### config.mk
export PLATFORM = ihp-sg13g2
export DESIGN_NAME = pwm_peripheral
export DESIGN_NICKNAME = d
export VERILOG_FILES = /design/src/rtl/pwm_pkg.sv /design/src/rtl/pwm_timebase.sv /design/src/rtl/pwm_peripheral.sv
export SDC_FILE = /design/constraint.sdc
export NUM_CORES = 1
export LEC_CHECK = 0
export ABC_AREA = 1
export BUFFER_PORTS_ARGS = -buffer_cell sg13g2_buf_2
export CORE_MARGIN = 18
export CORE_UTILIZATION = 54
export DETAILED_ROUTE_END_ITERATION = 8
export HOLD_SLACK_MARGIN = 0.05
export MAX_ROUTING_LAYER = Metal4
export PLACE_DENSITY = 0.85
export SYNTH_ARGS = -nofsm -noshare
export SYNTH_HDL_FRONTEND = slang
export SYNTH_SLANG_ARGS = --single-unit
### constraint.sdc
create_clock -name clk -period 2.3 [get_ports clk]
set_input_delay 0.115 -clock clk [delete_from_list [all_inputs] [get_ports clk]]
set_output_delay 0.115 -clock clk [all_outputs]
set_load 0.02 [all_outputs]
### src/rtl/pwm_pkg.sv
// pwm_pkg: shared constants, types and helpers for the PWM peripheral.
//   PWM_BITS        - counter / duty width (fixed at 8)
//   NUM_CHANNELS    - number of driven outputs
//   DEFAULT_CLK_DIV - system clocks per PWM counter step
//   DUTY_FULL       - duty code that means "always high"
package pwm_pkg;

   localparam int PWM_BITS        = 8;
   localparam int NUM_CHANNELS    = 16;
   localparam int DEFAULT_CLK_DIV = 13;

   typedef logic [PWM_BITS-1:0]     pwm_t;
   typedef logic [NUM_CHANNELS-1:0] chan_t;

   localparam pwm_t DUTY_FULL = 8'hFF;
   localparam pwm_t CNT_MAX   = 8'hFF;

   typedef enum logic [1:0] {
      CH_OFF  = 2'd0,
      CH_HIGH = 2'd1,
      CH_PWM  = 2'd2
   } chan_mode_e;

   // Output enable dominates: the PWM select only matters for enabled channels.
   function automatic chan_mode_e chan_mode(logic en_out, logic en_pwm);
      if (!en_out) return CH_OFF;
      return en_pwm ? CH_PWM : CH_HIGH;
   endfunction

   // Full-scale duty is special-cased so 0xFF gives a true 100% with no
   // low cycle when the counter sits at 255.
   function automatic logic pwm_compare(pwm_t cnt, pwm_t duty);
      return (duty == DUTY_FULL) || (cnt < duty);
   endfunction

endpackage

### src/rtl/pwm_timebase.sv
// pwm_timebase: prescaler plus free-running 8-bit PWM period counter.
//   clk, rst_n      - system clock, async active-low reset
//   pwm_counter_o   - current PWM counter value
//   tick_o          - high on the last prescaler cycle of each counter step
//   period_end_o    - high on the last system clock of each PWM period
module pwm_timebase
   import pwm_pkg::*;
#(
   parameter int CLK_DIV = DEFAULT_CLK_DIV
) (
   input  logic clk,
   input  logic rst_n,
   output pwm_t pwm_counter_o,
   output logic tick_o,
   output logic period_end_o
);

   localparam int PW = (CLK_DIV > 1) ? $clog2(CLK_DIV) : 1;
   localparam logic [PW-1:0] PRE_LAST = PW'(CLK_DIV - 1);

   logic [PW-1:0] pre_q, pre_d;
   pwm_t          cnt_q, cnt_d;

   // With CLK_DIV=1 PRE_LAST is 0, so tick is permanently high.
   assign tick_o       = (pre_q == PRE_LAST);
   assign period_end_o = tick_o && (cnt_q == CNT_MAX);

   always_comb begin
      pre_d = tick_o ? '0 : pre_q + 1'b1;
      // Counter wraps 255 -> 0 naturally; there is no hold state.
      cnt_d = tick_o ? cnt_q + 1'b1 : cnt_q;
   end

   always_ff @(posedge clk or negedge rst_n) begin
      if (!rst_n) begin
         pre_q <= '0;
         cnt_q <= '0;
      end else begin
         pre_q <= pre_d;
         cnt_q <= cnt_d;
      end
   end

   assign pwm_counter_o = cnt_q;

endmodule

### src/rtl/pwm_peripheral.sv
// pwm_peripheral: 16-channel output block fed by SPI configuration registers.
// Each channel is off, static high, or follows one shared PWM waveform.
//   clk, rst_n          - system clock, async active-low reset
//   en_reg_out_*        - per-channel output enable
//   en_reg_pwm_*        - per-channel PWM mode select
//   pwm_duty_cycle      - requested duty, applied at the next period boundary
//   out                 - registered channel outputs
//   period_start        - registered one-clock pulse at the start of each period
module pwm_peripheral
   import pwm_pkg::*;
#(
   parameter int CLK_DIV = DEFAULT_CLK_DIV
) (
   input  logic       clk,
   input  logic       rst_n,
   input  logic [7:0] en_reg_out_7_0,
   input  logic [7:0] en_reg_out_15_8,
   input  logic [7:0] en_reg_pwm_7_0,
   input  logic [7:0] en_reg_pwm_15_8,
   input  logic [7:0] pwm_duty_cycle,
   output logic [15:0] out,
   output logic       period_start
);

   pwm_t pwm_counter;
   logic tick, period_end;

   pwm_timebase #(
      .CLK_DIV(CLK_DIV)
   ) u_timebase (
      .clk          (clk),
      .rst_n        (rst_n),
      .pwm_counter_o(pwm_counter),
      .tick_o       (tick),
      .period_end_o (period_end)
   );

   // tick is only needed inside the timebase; kept visible for debug.
   logic unused_tick;
   assign unused_tick = tick;

   pwm_t  duty_shadow_q, duty_shadow_d;
   chan_t out_q, out_d;
   logic  period_start_q, period_start_d;
   chan_t en_out, en_pwm;
   logic  pwm_level;

   assign en_out = {en_reg_out_15_8, en_reg_out_7_0};
   assign en_pwm = {en_reg_pwm_15_8, en_reg_pwm_7_0};

   // Duty is sampled only on the last clock of a period so a running pulse
   // is never shortened or extended by a mid-period write.
   assign duty_shadow_d  = period_end ? pwm_duty_cycle : duty_shadow_q;
   assign period_start_d = period_end;
   assign pwm_level      = pwm_compare(pwm_counter, duty_shadow_q);

   // Enables act immediately; only the duty value is period-aligned.
   always_comb begin
      out_d = '0;
      for (int i = 0; i < NUM_CHANNELS; i++) begin
         unique case (chan_mode(en_out[i], en_pwm[i]))
            CH_OFF:  out_d[i] = 1'b0;
            CH_HIGH: out_d[i] = 1'b1;
            CH_PWM:  out_d[i] = pwm_level;
            default: out_d[i] = 1'b0;
         endcase
      end
   end

   always_ff @(posedge clk or negedge rst_n) begin
      if (!rst_n) begin
         duty_shadow_q  <= '0;
         out_q          <= '0;
         period_start_q <= 1'b0;
      end else begin
         duty_shadow_q  <= duty_shadow_d;
         out_q          <= out_d;
         period_start_q <= period_start_d;
      end
   end

   assign out          = out_q;
   assign period_start = period_start_q;

endmodule

* After elaboration in Yosys (flattened, before gate mapping) *
Cells that the tools add are included.

word-level totals
  bits in registers = 37
  output and inout port bits = 17
  logic and storage cells = 94

operators by class
  reductions and logical operators = 2
  multiplexer cells = 49
  add/sub/neg operators = 2
  order comparisons = 1
  equality and inequality tests = 35

operator list
  kind                 count
  $mux 2               32
  $eq 2x1->1 const B   16
  $eq 2x2->1 const B   16
  $pmux 1 s2           16
  $eq 8x8->1 const B   2
  $add 8x1->8 const B  1
  $lt 8x8->1           1
  $add 4x1->4 const B  1
  $eq 4x4->1 const B   1
  $mux 4               1
  $logic_and 1x1->1    1
  $logic_or 1x1->1     1

* Logic depth before layout (Yosys ltp) *
Gate-level depths: netlist of the first run.

  depth after elaboration = 4
  mapped depth = 11
  mapped depth without buffers = 11

* Hierarchy *
A second synthesis of the first run with hierarchy kept.

second synthesis, totals
  cell total of the unflattened synthesis = 167
  area, all modules = 3004.5 sq um

modules (own cells, without submodules)
  module          instances  cells an instance  area each (sq um)  sequential area each (sq um)
  pwm_peripheral  1          112                2024.7             1224.7
  pwm_timebase    1          55                 979.8              587.9

* Worst setup path after synthesis of the first run *
No wires, ideal clock.

  kind = register to register
  from = register u_timebase.pre_q[0]
  to = register u_timebase.cnt_q[7] (netlist: u_timebase.pwm_counter_o[7])
  data arrival time = 0.875 ns
  buffers on the path = 0
  clock period less this slack = 0.996 ns
  stages on the path, launching flop included = 12
  data required time = 2.179 ns
  setup slack = 1.304 ns
  cells stage by stage = dfrbpq_1 -> nor2_2 -> inv_2 -> nor2_2 -> nand2_2 -> nor2b_2 -> nand2_2 -> nor2_2 -> nand2_2 -> inv_1 -> a21oi_1 -> nor2_1

on the way
  word-level cells in the longest chain between the ends = 1

RTL lines
  item                    RTL line            RTL
  start, declared         pwm_timebase.sv:21  logic [PW-1:0] pre_q, pre_d;
  start signal, assigned  pwm_timebase.sv:39  pre_q <= pre_d;
  $eq 4x4->1              pwm_timebase.sv:25  assign tick_o = (pre_q == PRE_LAST);
  end signal, assigned    pwm_timebase.sv:40  cnt_q <= cnt_d;
  end, declared           pwm_timebase.sv:22  pwm_t cnt_q, cnt_d;

Every way passes these cells.
A chain may end at the register's enable or synchronous reset.

* Final worst setup path of the first run *
  from = register u_timebase.cnt_q[3] (netlist: u_timebase.pwm_counter_o[3])
  to = register out_q[11] (netlist: out[11])

on the way
  word-level cells in the longest chain between the ends = 3

RTL lines
  item                  RTL line              RTL
  $lt 8x8->1            pwm_pkg.sv:33         return (duty == DUTY_FULL) || (cnt < duty);
  $logic_or 1x1->1      pwm_pkg.sv:33
  $pmux 1 s2            pwm_peripheral.sv:61  unique case (chan_mode(en_out[i], en_pwm[i]))
  net out_d[11]         pwm_peripheral.sv:43  chan_t out_q, out_d;
  end signal, assigned  pwm_peripheral.sv:77  out_q <= out_d;
  end, declared         pwm_peripheral.sv:43

The timed path passes the listed nets, and every way through them passes these cells.

==> reports/results.md, run 1 <==
| Step | Parameter | This run |
| --- | --- | --- |
| run status | Run status | complete, no violations |
| drt | Vias per inst | 5.32 |
| yosys | Share of synthesized cell area in and, or, nand and nor gates | 15.2% |
| setup path | Top fanout value on the critical path | 8 |
| sta | Highest attainable clock frequency | 0.628 GHz |
| drt | Residual DRC count | 0 |
| yosys | Post-synth net total | 211 |
| sta | Final-report setup violation count | 0 |
| global route | First-pass GRT wire length | 10,100 um |
| sta | Worst setup margin | 0.707 ns |
| clock network | Buffer type at the clock tree root | buf_4 |
| cells and area | Post-layout instance count excluding filler cells | 277 |
| yosys | Flops & latches, synth | 37 |
| cells and area | Sequential cell area | 1810 um^2 |
| die | Rows | 19 |
| die | Core outline area | 5210 um^2 |
| placement | Worst Setup Slack post-DPL | 1.18 ns |
| yosys | Cell types occupying the most area after synthesis | dfrbpq_1 (63%), inv_1 (7.0%), a21oi_1 (6.3%) |
| sta | Transition time at the pin with the least slew margin | 0.222 ns |
| die | Height of the chip | 109 um |
| yosys | Synthesized cell area | 2890 um^2 |
| drt | Drt pass-1 iters | 4 |
| sta | Final worst-path cycle share | 69.3% |
| yosys | Average size of a mapped cell | 17.1 um^2 |
| cells and area | Layout cell share with drive strength beyond 1 | 28.2% |
| die | Die span in x | 109 um |
| global route | Overflow left after global routing | 0 |
| sta | Number of failing hold endpoints at the final stage | 0 |
| setup path | Required time of the critical path | 2.40 ns |
| power | LEAKAGE | 109 nW |
| yosys | Xor/xnor share of the synthesized area | 4.02% |
| clock network | Count of hold buffers inserted by post-cts repair | 31 |
| yosys | Cell type contributing the most total cell area after synthesis | dfrbpq_1 |
| yosys | Fraction of post-synthesis cell area in the top cell type by area | 62.8% |
| clock network | CTS tree | done |
| yosys | Area fraction in compound gates after synthesis | 9.87% |
| cells and area | Highest-count cells in the layout ignoring fill and taps | buf_2 (58), inv_1 (40), dfrbpq_1 (37) |
| clock network | Clock buffers created by TritonCTS | 9 |
| yosys | Syn. warnings | 1 |
| hold path | Worst min-delay path class | input port to flop |
| clock network | Clock Pin Slew Worst Setup and Hold Paths | 0.04 ns |
| sta | RSZ-0062 raised after global routing | no |
| clock network | Clk buf depth | 2 |
| drt | Post-detailed-route wirelength per cell | 24.4 um |
| job | Number of maximum-capacitance violations | 0 |
| global route | Largest net degree at the start of global routing | 9 |
| sta | Setup Total Neg Slack | 0 ns |
| cells and area | Filler cell count | 189 |
| yosys | Register area share after synthesis | 62.8% |
| clock network | # clock sinks | 37 |
| drt | Total Wirelength | 6750 um |
| cells and area | Antenna diode count | 0 |
| power | Worst voltage drop across the vdd grid | 2.01 mV |
| die | I/O Pins | 59 |
| drt | Number of vias after detailed routing | 1,473 |
| yosys | Cells after synthesis | 169 |
| yosys | Mux cell area share after synthesis | 0% |
| yosys | Distinct cell type count after synthesis | 21 |
| cells and area | Area used by multi-input combinational logic | 840 um^2 |
| sta | Fin Hold WS | 0.0655 ns |
| sta | Number of pins with negative max-slew slack in the final report | 0 |
| sta | Clock period minus final worst setup slack | 1.59 ns |
| placement | Routability cong. | 0.639 |
| drt | Antenna Nets Post-Route | 0 |
| setup path | Worst Setup End Kind | flop |
| sta | Max-fanout violation count | 0 |
| sta | Maximum clock skew at final layout | 0.00377 ns |
| cells and area | Number of nets in the final layout | 318 |
| yosys | Largest family of logic cells by synthesized area | simple AND/OR/NAND/NOR gates |
| cells and area | Area Growth Syn to Fin | 42.8% |
| placement | Number of input and output port buffers inserted | 58 |
| placement | Placed insts | 233 |
| clock network | H-tree depth reported by CTS | 3 |
| die | Well-Tap Cells | 0 |
| setup path | Critical path data arrival time | 1.70 ns |
| drt | Starting DRC count in detailed routing | 178 |
| clock network | Clock latency of the later-clocked register in the worst-skew pair | 0.22 ns |
| global route | Gr usage total | 11.3% |
| die | Effective utilization at floorplan | 55.5% |
| power | Total power density per cell area | 300 nW/um^2 |
| global route | Antenna violations before repair | 0 |
| die | Die area | 11,900 um^2 |
| placement | DPL Wire Length | 3840 um |
| setup path | Critical setup path kind | flop to flop |
| setup path | Internal reg-to-reg setup slack | 0.71 ns |
| global route | Via count of the first global-routing pass | 1,429 |
| clock network | Number of setup buffers added after CTS | 0 |
| clock network | Post-cts sizing count | 0 |
| sta | Worst slew slack as a fraction of its limit | 91.2% |
| cells and area | Most common cell after layout, fill and taps aside | buf_2 |
| setup path | Category of the worst setup path launch point | flop |
## synthesized netlist by cell type
cell type   n
xnor2_1     5
nor3_1      2
nor2b_2     1
a21oi_1    20
nand2_1    20
nand4_1     1
inv_2       1
nand3_1     3
nand2_2     5
a22oi_1     2
nor2_2      3
nor2_1     13
nand2b_1    2
inv_1      37
o21ai_1     9
xor2_1      3
dfrbpq_1   37
nor2b_1     1
buf_2       2
nor3_2      1
buf_1       1
## where the power goes
part | internal (mW) | switching (mW)
registers | 0.842 | 0.00264
clock network | 0.147 | 0.147
logic | 0.0578 | 0.0382
## area by class of cell
class / instances / area share, %
Clock buffer: 9 / 3.17
Clock inverter: 3 / 0.396
Inverter: 38 / 5.06
Multi-Input combinational cell: 91 / 20.4
Sequential cell: 37 / 44.0
Timing Repair Buffer: 99 / 27.0
## final timing paths
check	from	end	depth (start not counted)
setup reg to reg	u_timebase.pwm_counter_o[3]	out[11]	11
hold / removal	pwm_duty_cycle[3]	duty_shadow_q[3]	3
max in group asynchronous	rst_n	u_timebase.pwm_counter_o[4]	3
setup / recovery	u_timebase.pwm_counter_o[3]	out[11]	11
min in group asynchronous	rst_n	out[13]	1
hold reg to reg	u_timebase.pre_q[0]	u_timebase.pre_q[0]	1
## critical path, stage by stage, from the launching register on
cell	delay [ns]
dfrbpq_1	0.25
nor2_1	0.08
nor2_1	0.07
nand3_1	0.08
nand2_1	0.05
nand2_1	0.05
nand2_1	0.05
nand2_1	0.06
nand2_2	0.05
buf_1	0.19
a21oi_1	0.14
dlygate4sd3_1	0.41
## sequential cells by signal, indices dropped and copies added (netlist names)
signal / cells
duty_shadow_q: 8
out: 16
period_start: 1
u_timebase.pre_q: 4
u_timebase.pwm_counter_o: 8
## metal layers
metal,up-vias,track usage [%],wire length (um)
Metal1,762,-,-
Metal2,658,25.2,4200
Metal3,53,8.79,2090
Metal4,0,0.603,461
Metal5,-,-,0
## through the flow
step / total power [mW] / utilization (%) / instance area [um^2]
final: 1.24 / 79.2 / 4120
after global routing: 1.28 / 79.2 / 4120
after CTS: 1.23 / 78.9 / 4110
after detailed placement: 0.912 / 66.3 / 3450
after global placement: 0.911 / 66.3 / 3450
after floorplan: 0.868 / - / 2890
## cell families after synthesis
| kind of cell | count (synthesis) |
|---|---|
| buffers and inverters | 41 |
| AND/OR/NAND/NOR | 52 |
| AO/OA/AOI/OAI | 31 |
| XOR/XNOR | 8 |
| flip-flops | 37 |
Power figures use the tool's default switching activity.
==> run 2, diff against run 1 <==
--- a/config.mk
+++ b/config.mk
@@ -5,14 +5,14 @@
 export SDC_FILE = /design/constraint.sdc
 export NUM_CORES = 1
 export LEC_CHECK = 0
-export ABC_AREA = 1
+export ABC_AREA = 0
 export BUFFER_PORTS_ARGS = -buffer_cell sg13g2_buf_2
 export CORE_MARGIN = 18
-export CORE_UTILIZATION = 54
+export CORE_UTILIZATION = 52
 export DETAILED_ROUTE_END_ITERATION = 8
 export HOLD_SLACK_MARGIN = 0.05
 export MAX_ROUTING_LAYER = Metal4
-export PLACE_DENSITY = 0.85
+export PLACE_DENSITY = 0.8
 export SYNTH_ARGS = -nofsm -noshare
 export SYNTH_HDL_FRONTEND = slang
 export SYNTH_SLANG_ARGS = --single-unit
==> constraint.sdc (replaced) <==
create_clock -name clk -period 1.59 [get_ports clk]
set_input_delay 0.0795 -clock clk [delete_from_list [all_inputs] [get_ports clk]]
set_output_delay 0.0795 -clock clk [all_outputs]
set_load 0.02 [all_outputs]
==> run 2 against run 1 <==
Flip-flop and latch count stayed put; sequential share of layout area is 3.3 points lower; clock skew is 0.00053 ns higher; area after synthesis is 16% higher; largest cell class unchanged; wire length is 3.7% higher; critical path depth is 6 lower; global-route usage is 1.1 points lower; first-iteration DRC count is 54% lower; highest routed layer unchanged; clock power is 41% higher; sequential power is 49% higher.
==> reports/results.md, run 2 <==
| Step | Parameter | This run |
| --- | --- | --- |
| yosys | Cell type contributing the most total cell area after synthesis | dfrbpq_1 |
| sta | RSZ-0062 raised after global routing | no |
| yosys | Synthesized cell area | 3360 um^2 |
| sta | Worst slew slack as a fraction of its limit | 88.7% |
| global route | Most congested layer reported by global routing | Metal2 |
| placement | Number of input and output port buffers inserted | 58 |
| setup path | Critical setup path kind | flop to flop |
| drt | Total Wirelength | 7000 um |
| placement | DPL Wire Length | 5220 um |
| power | Power consumption | 1.81 mW |
| sta | Max-fanout violation count | 0 |
| drt | Vias per inst | 6.01 |
| die | Height of the chip | 116 um |
| global route | Metal2 usage | 20.0% |
| clock network | Clock Pin Slew Worst Setup and Hold Paths | 0.04 ns |
| setup path | Worst Setup End Kind | flop |
| die | Die area | 13,500 um^2 |
| drt | Post-detailed-route wirelength per cell | 24.7 um |
| yosys | Flops & latches, synth | 37 |
| cells and area | Number of nets in the final layout | 325 |
| power | Sequential share of power | 69.8% |
| sta | Highest attainable clock frequency | 0.769 GHz |
| yosys | Register area share after synthesis | 54.0% |
| power | Total power density per cell area | 406 nW/um^2 |
| clock network | Post-cts sizing count | 0 |
| power | Net Switching | 0.259 mW |
| cells and area | Layout cell share with drive strength beyond 1 | 25.0% |
| yosys | Cell with the most instances after synthesis | dfrbpq_1 |
| drt | Starting DRC count in detailed routing | 81 |
| power | LEAKAGE | 151 nW |
| power | Switching portion of total power | 14.3% |
| setup path | Category of the worst setup path launch point | flop |
| sta | Final-report setup violation count | 0 |
| yosys | Average size of a mapped cell | 18.5 um^2 |
| clock network | H-tree depth reported by CTS | 3 |
| sta | Fin Hold WS | 0.0785 ns |
| sta | Maximum clock skew at final layout | 0.00430 ns |
| cells and area | Most common cell after layout, fill and taps aside | buf_2 |
| global route | Overflow left after global routing | 0 |
| die | Rows | 21 |
| run status | Run status | complete, no violations |
| setup path | Required time of the critical path | 1.70 ns |
| sta | Number of failing hold endpoints at the final stage | 0 |
| clock network | Clock latency of the later-clocked register in the worst-skew pair | 0.22 ns |
| global route | Antenna violations before repair | 0 |
| yosys | Syn. warnings | 1 |
| die | Die span in x | 116 um |
| global route | Via count of the first global-routing pass | 1,692 |
| clock network | Buffer type at the clock tree root | buf_4 |
| global route | Routing usage on Metal4 | 0.245% |
| yosys | Post-synth net total | 224 |
| clock network | # clock sinks | 37 |
| cells and area | Antenna diode count | 0 |
| clock network | CTS tree | done |
| sta | Final worst-path cycle share | 81.8% |
| global route | Largest net degree at the start of global routing | 9 |
| cells and area | Number of flip-flops in the largest register | 16 |
| hold path | Worst min-delay path class | input port to async pin |
| power | Power Internal | 1.55 mW |
| clock network | Clock buffers created by TritonCTS | 9 |
| yosys | Fraction of post-synthesis cell area in the top cell type by area | 54.0% |
| job | Number of maximum-capacitance violations | 0 |
| setup path | Critical path data arrival time | 1.41 ns |
| power | Logic gate share of total power | 7.3% |
| drt | Drt pass-1 iters | 4 |
| yosys | Cells after synthesis | 182 |
| drt | Antenna Nets Post-Route | 0 |
| clock network | Clk buf depth | 2 |
| drt | Number of vias after detailed routing | 1,708 |
| yosys | Most numerous cell types in the synthesized netlist | dfrbpq_1 (37), nand2_1 (22), nand4_1 (22) |
| drt | Residual DRC count | 0 |
| sta | Number of pins with negative max-slew slack in the final report | 0 |
| die | Well-Tap Cells | 0 |
| sta | Transition time at the pin with the least slew margin | 0.284 ns |
| sta | Clock period minus final worst setup slack | 1.30 ns |
| setup path | Top fanout value on the critical path | 8 |
| cells and area | Highest-count cells in the layout ignoring fill and taps | buf_2 (58), dfrbpq_1 (37), dlygate4sd3_1 (24) |
| yosys | Distinct cell type count after synthesis | 26 |
| clock network | Number of setup buffers added after CTS | 0 |
| global route | Gr usage total | 10.2% |
| yosys | Cell types occupying the most area after synthesis | dfrbpq_1 (54%), and4_1 (7.8%), nand4_1 (7.1%) |
| cells and area | Area Growth Syn to Fin | 32.8% |
| global route | First-pass GRT wire length | 10,900 um |
| die | Core outline area | 6330 um^2 |
| yosys | Most common flop cell mapped by yosys | dfrbpq_1 |
| die | I/O Pins | 59 |
| power | Part of the total power dissipated in the clock network | 22.9% |
| power | Worst voltage drop across the vdd grid | 2.45 mV |
| die | Effective utilization at floorplan | 53.1% |
| placement | Routability cong. | 0.692 |
| global route | Metal3 track demand over resource in global routing | 10.3% |
| sta | Setup Total Neg Slack | 0 ns |
| setup path | R2r worst-path depth | 5 |
| clock network | Count of hold buffers inserted by post-cts repair | 24 |
==> run 2: cell types whose count changed in the layout (fill, tap and decap cells not counted), sizes merged, moves of 8 or more <==
| cell | change |
|---|---|
| a21oi | -16 |
| and4 | +18 |
| buf | +9 |
| dlygate4sd3 | -8 |
| inv | -32 |
| mux2 | +8 |
| nand3 | +17 |
| nand4 | +21 |
| nor2 | -13 |
==> run 2: logic make-up after synthesis <==
| family | synth area share, % |
|---|---|
| and+or+nand+nor | 31.1 |
| DFF | 54.0 |
| buffers and inverters | 3.73 |
| AOI/OAI and AO/OA | 2.97 |
| xor gates and xnor gates | 3.89 |
| muxes | 4.32 |
==> run 2: layer usage <==
| metal | wire, um | vias to the layer above |
|---|---|---|
| Metal1 | - | 898 |
| Metal2 | 3820 | 749 |
| Metal3 | 2870 | 61 |
| Metal4 | 319 | 0 |
| Metal5 | 0 | - |
==> run 2: critical path, stage by stage (launching register included) <==
cell and delay [ns]:
dfrbpq_1 0.23, nor2b_2 0.15, nand4_1 0.19, nor2_2 0.12, and3_1 0.29, mux2_1 0.21
==> run 2: path summary, 6_finish.rpt <==
check | from | to | slack (ns)
max in group asynchronous | rst_n | u_timebase.pwm_counter_o[3] | 1.22
worst min-delay path | rst_n | period_start | 0.08
worst max-delay path | u_timebase.pre_q[2] | duty_shadow_q[7] | 0.29
worst min register to register | u_timebase.pre_q[1] | u_timebase.pre_q[1] | 0.32
worst max register to register | u_timebase.pre_q[2] | duty_shadow_q[7] | 0.29
min in group clk | en_reg_pwm_7_0[1] | out[1] | 0.08
==> run 2: cell type report <==
type	instances	area [um^2]
Clock buffer	9	131
Clock inverter	3	16.3
Fill cell	276	1860
Inverter	6	32.7
Multi-Input combinational cell	129	1420
Sequential cell	37	1810
Timing Repair Buffer	100	1050
==> run 2: power by group through the flow <==
stage                     Combinational (mW)  Clock [mW]  Sequential [mW]
final                                  0.132       0.415             1.26
after global routing                   0.143       0.462             1.26
after CTS                              0.132       0.428             1.26
after floorplan                       0.0132           0             1.29
after detailed placement              0.0962           0             1.28
after global placement                0.0942           0             1.28
==> run 2: stage by stage <==
stage               util (%)  cell area [um^2]  setup slack, ns  std cells
CTS                     70.5              4460            0.275        284
detailed placement      62.0              3920            0.287        248
global route            70.5              4460            0.188        284
finish                  70.5              4460            0.290        284
floorplan                  -              3360            0.469        182
global placement        62.0              3920            0.343        248
==> run 3, diff against run 2 <==
--- a/config.mk
+++ b/config.mk
@@ -8,11 +8,11 @@
 export ABC_AREA = 0
 export BUFFER_PORTS_ARGS = -buffer_cell sg13g2_buf_2
 export CORE_MARGIN = 18
-export CORE_UTILIZATION = 52
+export CORE_UTILIZATION = 47
 export DETAILED_ROUTE_END_ITERATION = 8
 export HOLD_SLACK_MARGIN = 0.05
 export MAX_ROUTING_LAYER = Metal4
-export PLACE_DENSITY = 0.8
+export PLACE_DENSITY = 0.76
 export SYNTH_ARGS = -nofsm -noshare
 export SYNTH_HDL_FRONTEND = slang
 export SYNTH_SLANG_ARGS = --single-unit
==> constraint.sdc (replaced) <==
create_clock -name clk -period 1.1 [get_ports clk]
set_input_delay 0.055 -clock clk [delete_from_list [all_inputs] [get_ports clk]]
set_output_delay 0.055 -clock clk [all_outputs]
set_load 0.02 [all_outputs]
==> run 3 against run 2 <==
Global-route usage rose by 0.18 points; largest cell class unchanged; critical endpoint is now out[10]; combinational power rose by 63%; sequential power rose by 45%; utilization barely moved; clock skew fell by 0.0014 ns; highest routed layer unchanged; setup slack got worse by 0.27 ns; sequential share of layout area fell by 3.7 points; first-iteration DRC count rose by 9.9%.
==> reports/results.md, run 3 (synthesis gave the netlist of run 2 again) <==
| Step | Parameter | This run |
| --- | --- | --- |
| run status | Run status | complete, no violations |
| setup path | Critical path data arrival time | 1.18 ns |
| power | Worst voltage drop across the vdd grid | 6.62 mV |
| setup path | Top fanout value on the critical path | 8 |
| sta | Highest attainable clock frequency | 0.928 GHz |
| global route | Antenna violations before repair | 0 |
| drt | Number of vias after detailed routing | 1,888 |
| clock network | H-tree depth reported by CTS | 3 |
| clock network | Clock latency of the later-clocked register in the worst-skew pair | 0.22 ns |
| sta | Number of pins with negative max-slew slack in the final report | 0 |
| clock network | CTS tree | done |
| sta | Transition time at the pin with the least slew margin | 0.227 ns |
| power | Total power density per cell area | 538 nW/um^2 |
| placement | DPL Wire Length | 5380 um |
| drt | Starting DRC count in detailed routing | 89 |
| setup path | Highest cell delay on the worst timing path | 0.20 ns |
| drt | Residual DRC count | 0 |
| cells and area | Filler cell count | 317 |
| clock network | Clk buf depth | 2 |
| die | I/O Pins | 59 |
| drt | Post-detailed-route wirelength per cell | 23.9 um |
| drt | Total Wirelength | 7670 um |
| sta | Number of failing hold endpoints at the final stage | 0 |
| setup path | Slowest cell on crit path | dfrbpq_2 |
| cells and area | Number of flip-flops in the largest register | 16 |
| sta | Maximum clock skew at final layout | 0.00290 ns |
| die | Well-Tap Cells | 0 |
| setup path | R2r worst-path depth | 7 |
| power | LEAKAGE | 168 nW |
| hold path | Endpoint, Worst Hold | out[1] |
| setup path | Number of buffers and inverters on the critical path | 2 |
| sta | RSZ-0062 raised after global routing | yes |
| placement | Number of input and output port buffers inserted | 58 |
| cells and area | Number of nets in the final layout | 362 |
| placement | Placed insts | 270 |
| cells and area | Layout cell share with drive strength beyond 1 | 29.0% |
| die | Height of the chip | 121 um |
| global route | First-pass GRT wire length | 11,900 um |
| die | Effective utilization at floorplan | 48.1% |
| clock network | Clock Pin Slew Worst Setup and Hold Paths | 0.04 ns |
| placement | Cell area after placement | 4120 um^2 |
| setup path | Worst Setup End Kind | flop |
| cells and area | Post-layout instance count excluding filler cells | 321 |
| placement | Routability cong. | 0.613 |
| hold path | Hold Crit Start | en_reg_pwm_7_0[1] |
| global route | Largest net degree at the start of global routing | 9 |
| sta | Clock period minus final worst setup slack | 1.08 ns |
| cells and area | Area used by multi-input combinational logic | 1440 um^2 |
| setup path | Family with the most delay on the worst path | simple AND/OR/NAND/NOR gates |
| sta | Worst slew slack as a fraction of its limit | 90.9% |
| drt | Routed wl Metal4 | 456 um |
| sta | Final worst-path cycle share | 98.0% |
| drt | WL Metal2 | 4140 um |
| setup path | Cells traversed along the worst timing path | nand2b_1, a221oi_1, a221oi_1, buf_2, buf_8, nand3_1, and4_1 |
| cells and area | Highest-count cells in the layout ignoring fill and taps | buf_2 (66), dfrbpq_1 (34), buf_1 (34) |
| sta | Max-fanout violation count | 0 |
| cells and area | Sequential cell area | 1820 um^2 |
| die | Core outline area | 6990 um^2 |
| clock network | Buffer type at the clock tree root | buf_4 |
| clock network | # clock sinks | 37 |
| clock network | Clock buffers created by TritonCTS | 9 |
| hold path | Cell depth of the worst min-delay path | 3 |
| cells and area | Total non-filler cell area in the finished layout | 4930 um^2 |
| sta | Final-report setup violation count | 0 |
| placement | Worst Setup Slack post-DPL | -0.0736 ns |
| hold path | Worst min-delay path class | input port to flop |
| job | Number of maximum-capacitance violations | 0 |
| setup path | FF-to-FF Start | u_timebase.pwm_counter_o[2] |
| global route | Gr usage total | 10.4% |
| die | Die area | 14,500 um^2 |
| die | Rows | 22 |
| drt | Drt pass-1 iters | 4 |
| global route | Overflow left after global routing | 0 |
| global route | Via count of the first global-routing pass | 1,863 |
| drt | Routed wire length on Metal3 | 3070 um |
| drt | Antenna Nets Post-Route | 0 |
| setup path | RR Endpoint | out[10] |
| cells and area | Antenna diode count | 0 |
| setup path | Internal reg-to-reg setup slack | 0.02 ns |
| drt | Vias per inst | 5.88 |
| setup path | Category of the worst setup path launch point | flop |
| cells and area | Area Growth Syn to Fin | 46.7% |
| setup path | Required time of the critical path | 1.20 ns |
| sta | Worst setup margin | 0.0219 ns |
| setup path | Crit-path most repeated cell | a221oi_1 |
| die | Die span in x | 121 um |
| cells and area | Most common cell after layout, fill and taps aside | buf_2 |
| setup path | Critical setup path kind | flop to flop |
| sta | Setup Total Neg Slack | 0 ns |
[run 3: tightest hold or removal path, cell delays in order]
cell     delay [ns]
buf_2          0.07
nand2_1        0.04
and4_1         0.09
[run 3: timing repair]
action	CTS	global route
setup endpoints to repair	18	28
pin swaps	4	37
resized for setup	2	14
hold buffers	31	1
hold endpoints to repair	24	1
setup buffers	4	3
[run 3: worst max path at each step]
stage                                      from                to  slack, ns  cells past startpoint
floorplan                   u_timebase.pre_q[2]  duty_shadow_q[1]      0.005                      6
global placement               duty_shadow_q[7]            out[8]       0.02                      6
detailed placement  u_timebase.pwm_counter_o[1]            out[9]      -0.07                      6
CTS                         u_timebase.pre_q[3]  duty_shadow_q[5]      -0.01                      6
global route                u_timebase.pre_q[2]  duty_shadow_q[2]      -0.08                      6
finish              u_timebase.pwm_counter_o[2]           out[10]       0.02                      7
[run 3: per-stage QoR]
step	util [%]	hold WS [ns]	power, mW
detailed placement	58.9	0.215	1.99
floorplan	-	0.149	1.88
global placement	58.9	0.213	1.98
global route	70.5	0.0544	2.74
finish	70.5	0.0689	2.65
CTS	68.8	0.0512	2.66
[run 3: routing by layer]
metal   global-route usage [%]  share of wire, %  vias to the layer above
Metal3                    10.3                40                       74
Metal4                       0               5.9                        0
Metal2                    20.9                54                      843
Metal5                       -                 0                        -
Metal1                       -                 -                      971
[run 3: cell type report]
type | count | area share [%]
clock buffer | 9 | 2.65
timing repair buffer | 137 | 30.2
multi-input combinational | 129 | 29.3
sequential | 37 | 36.9
clock inverter | 3 | 0.331
inverter | 6 | 0.663
[run 3: power by group]
group	switching [mW]	internal [mW]
combinational	0.0824	0.132
sequential	0.00486	1.82
clock	0.298	0.308
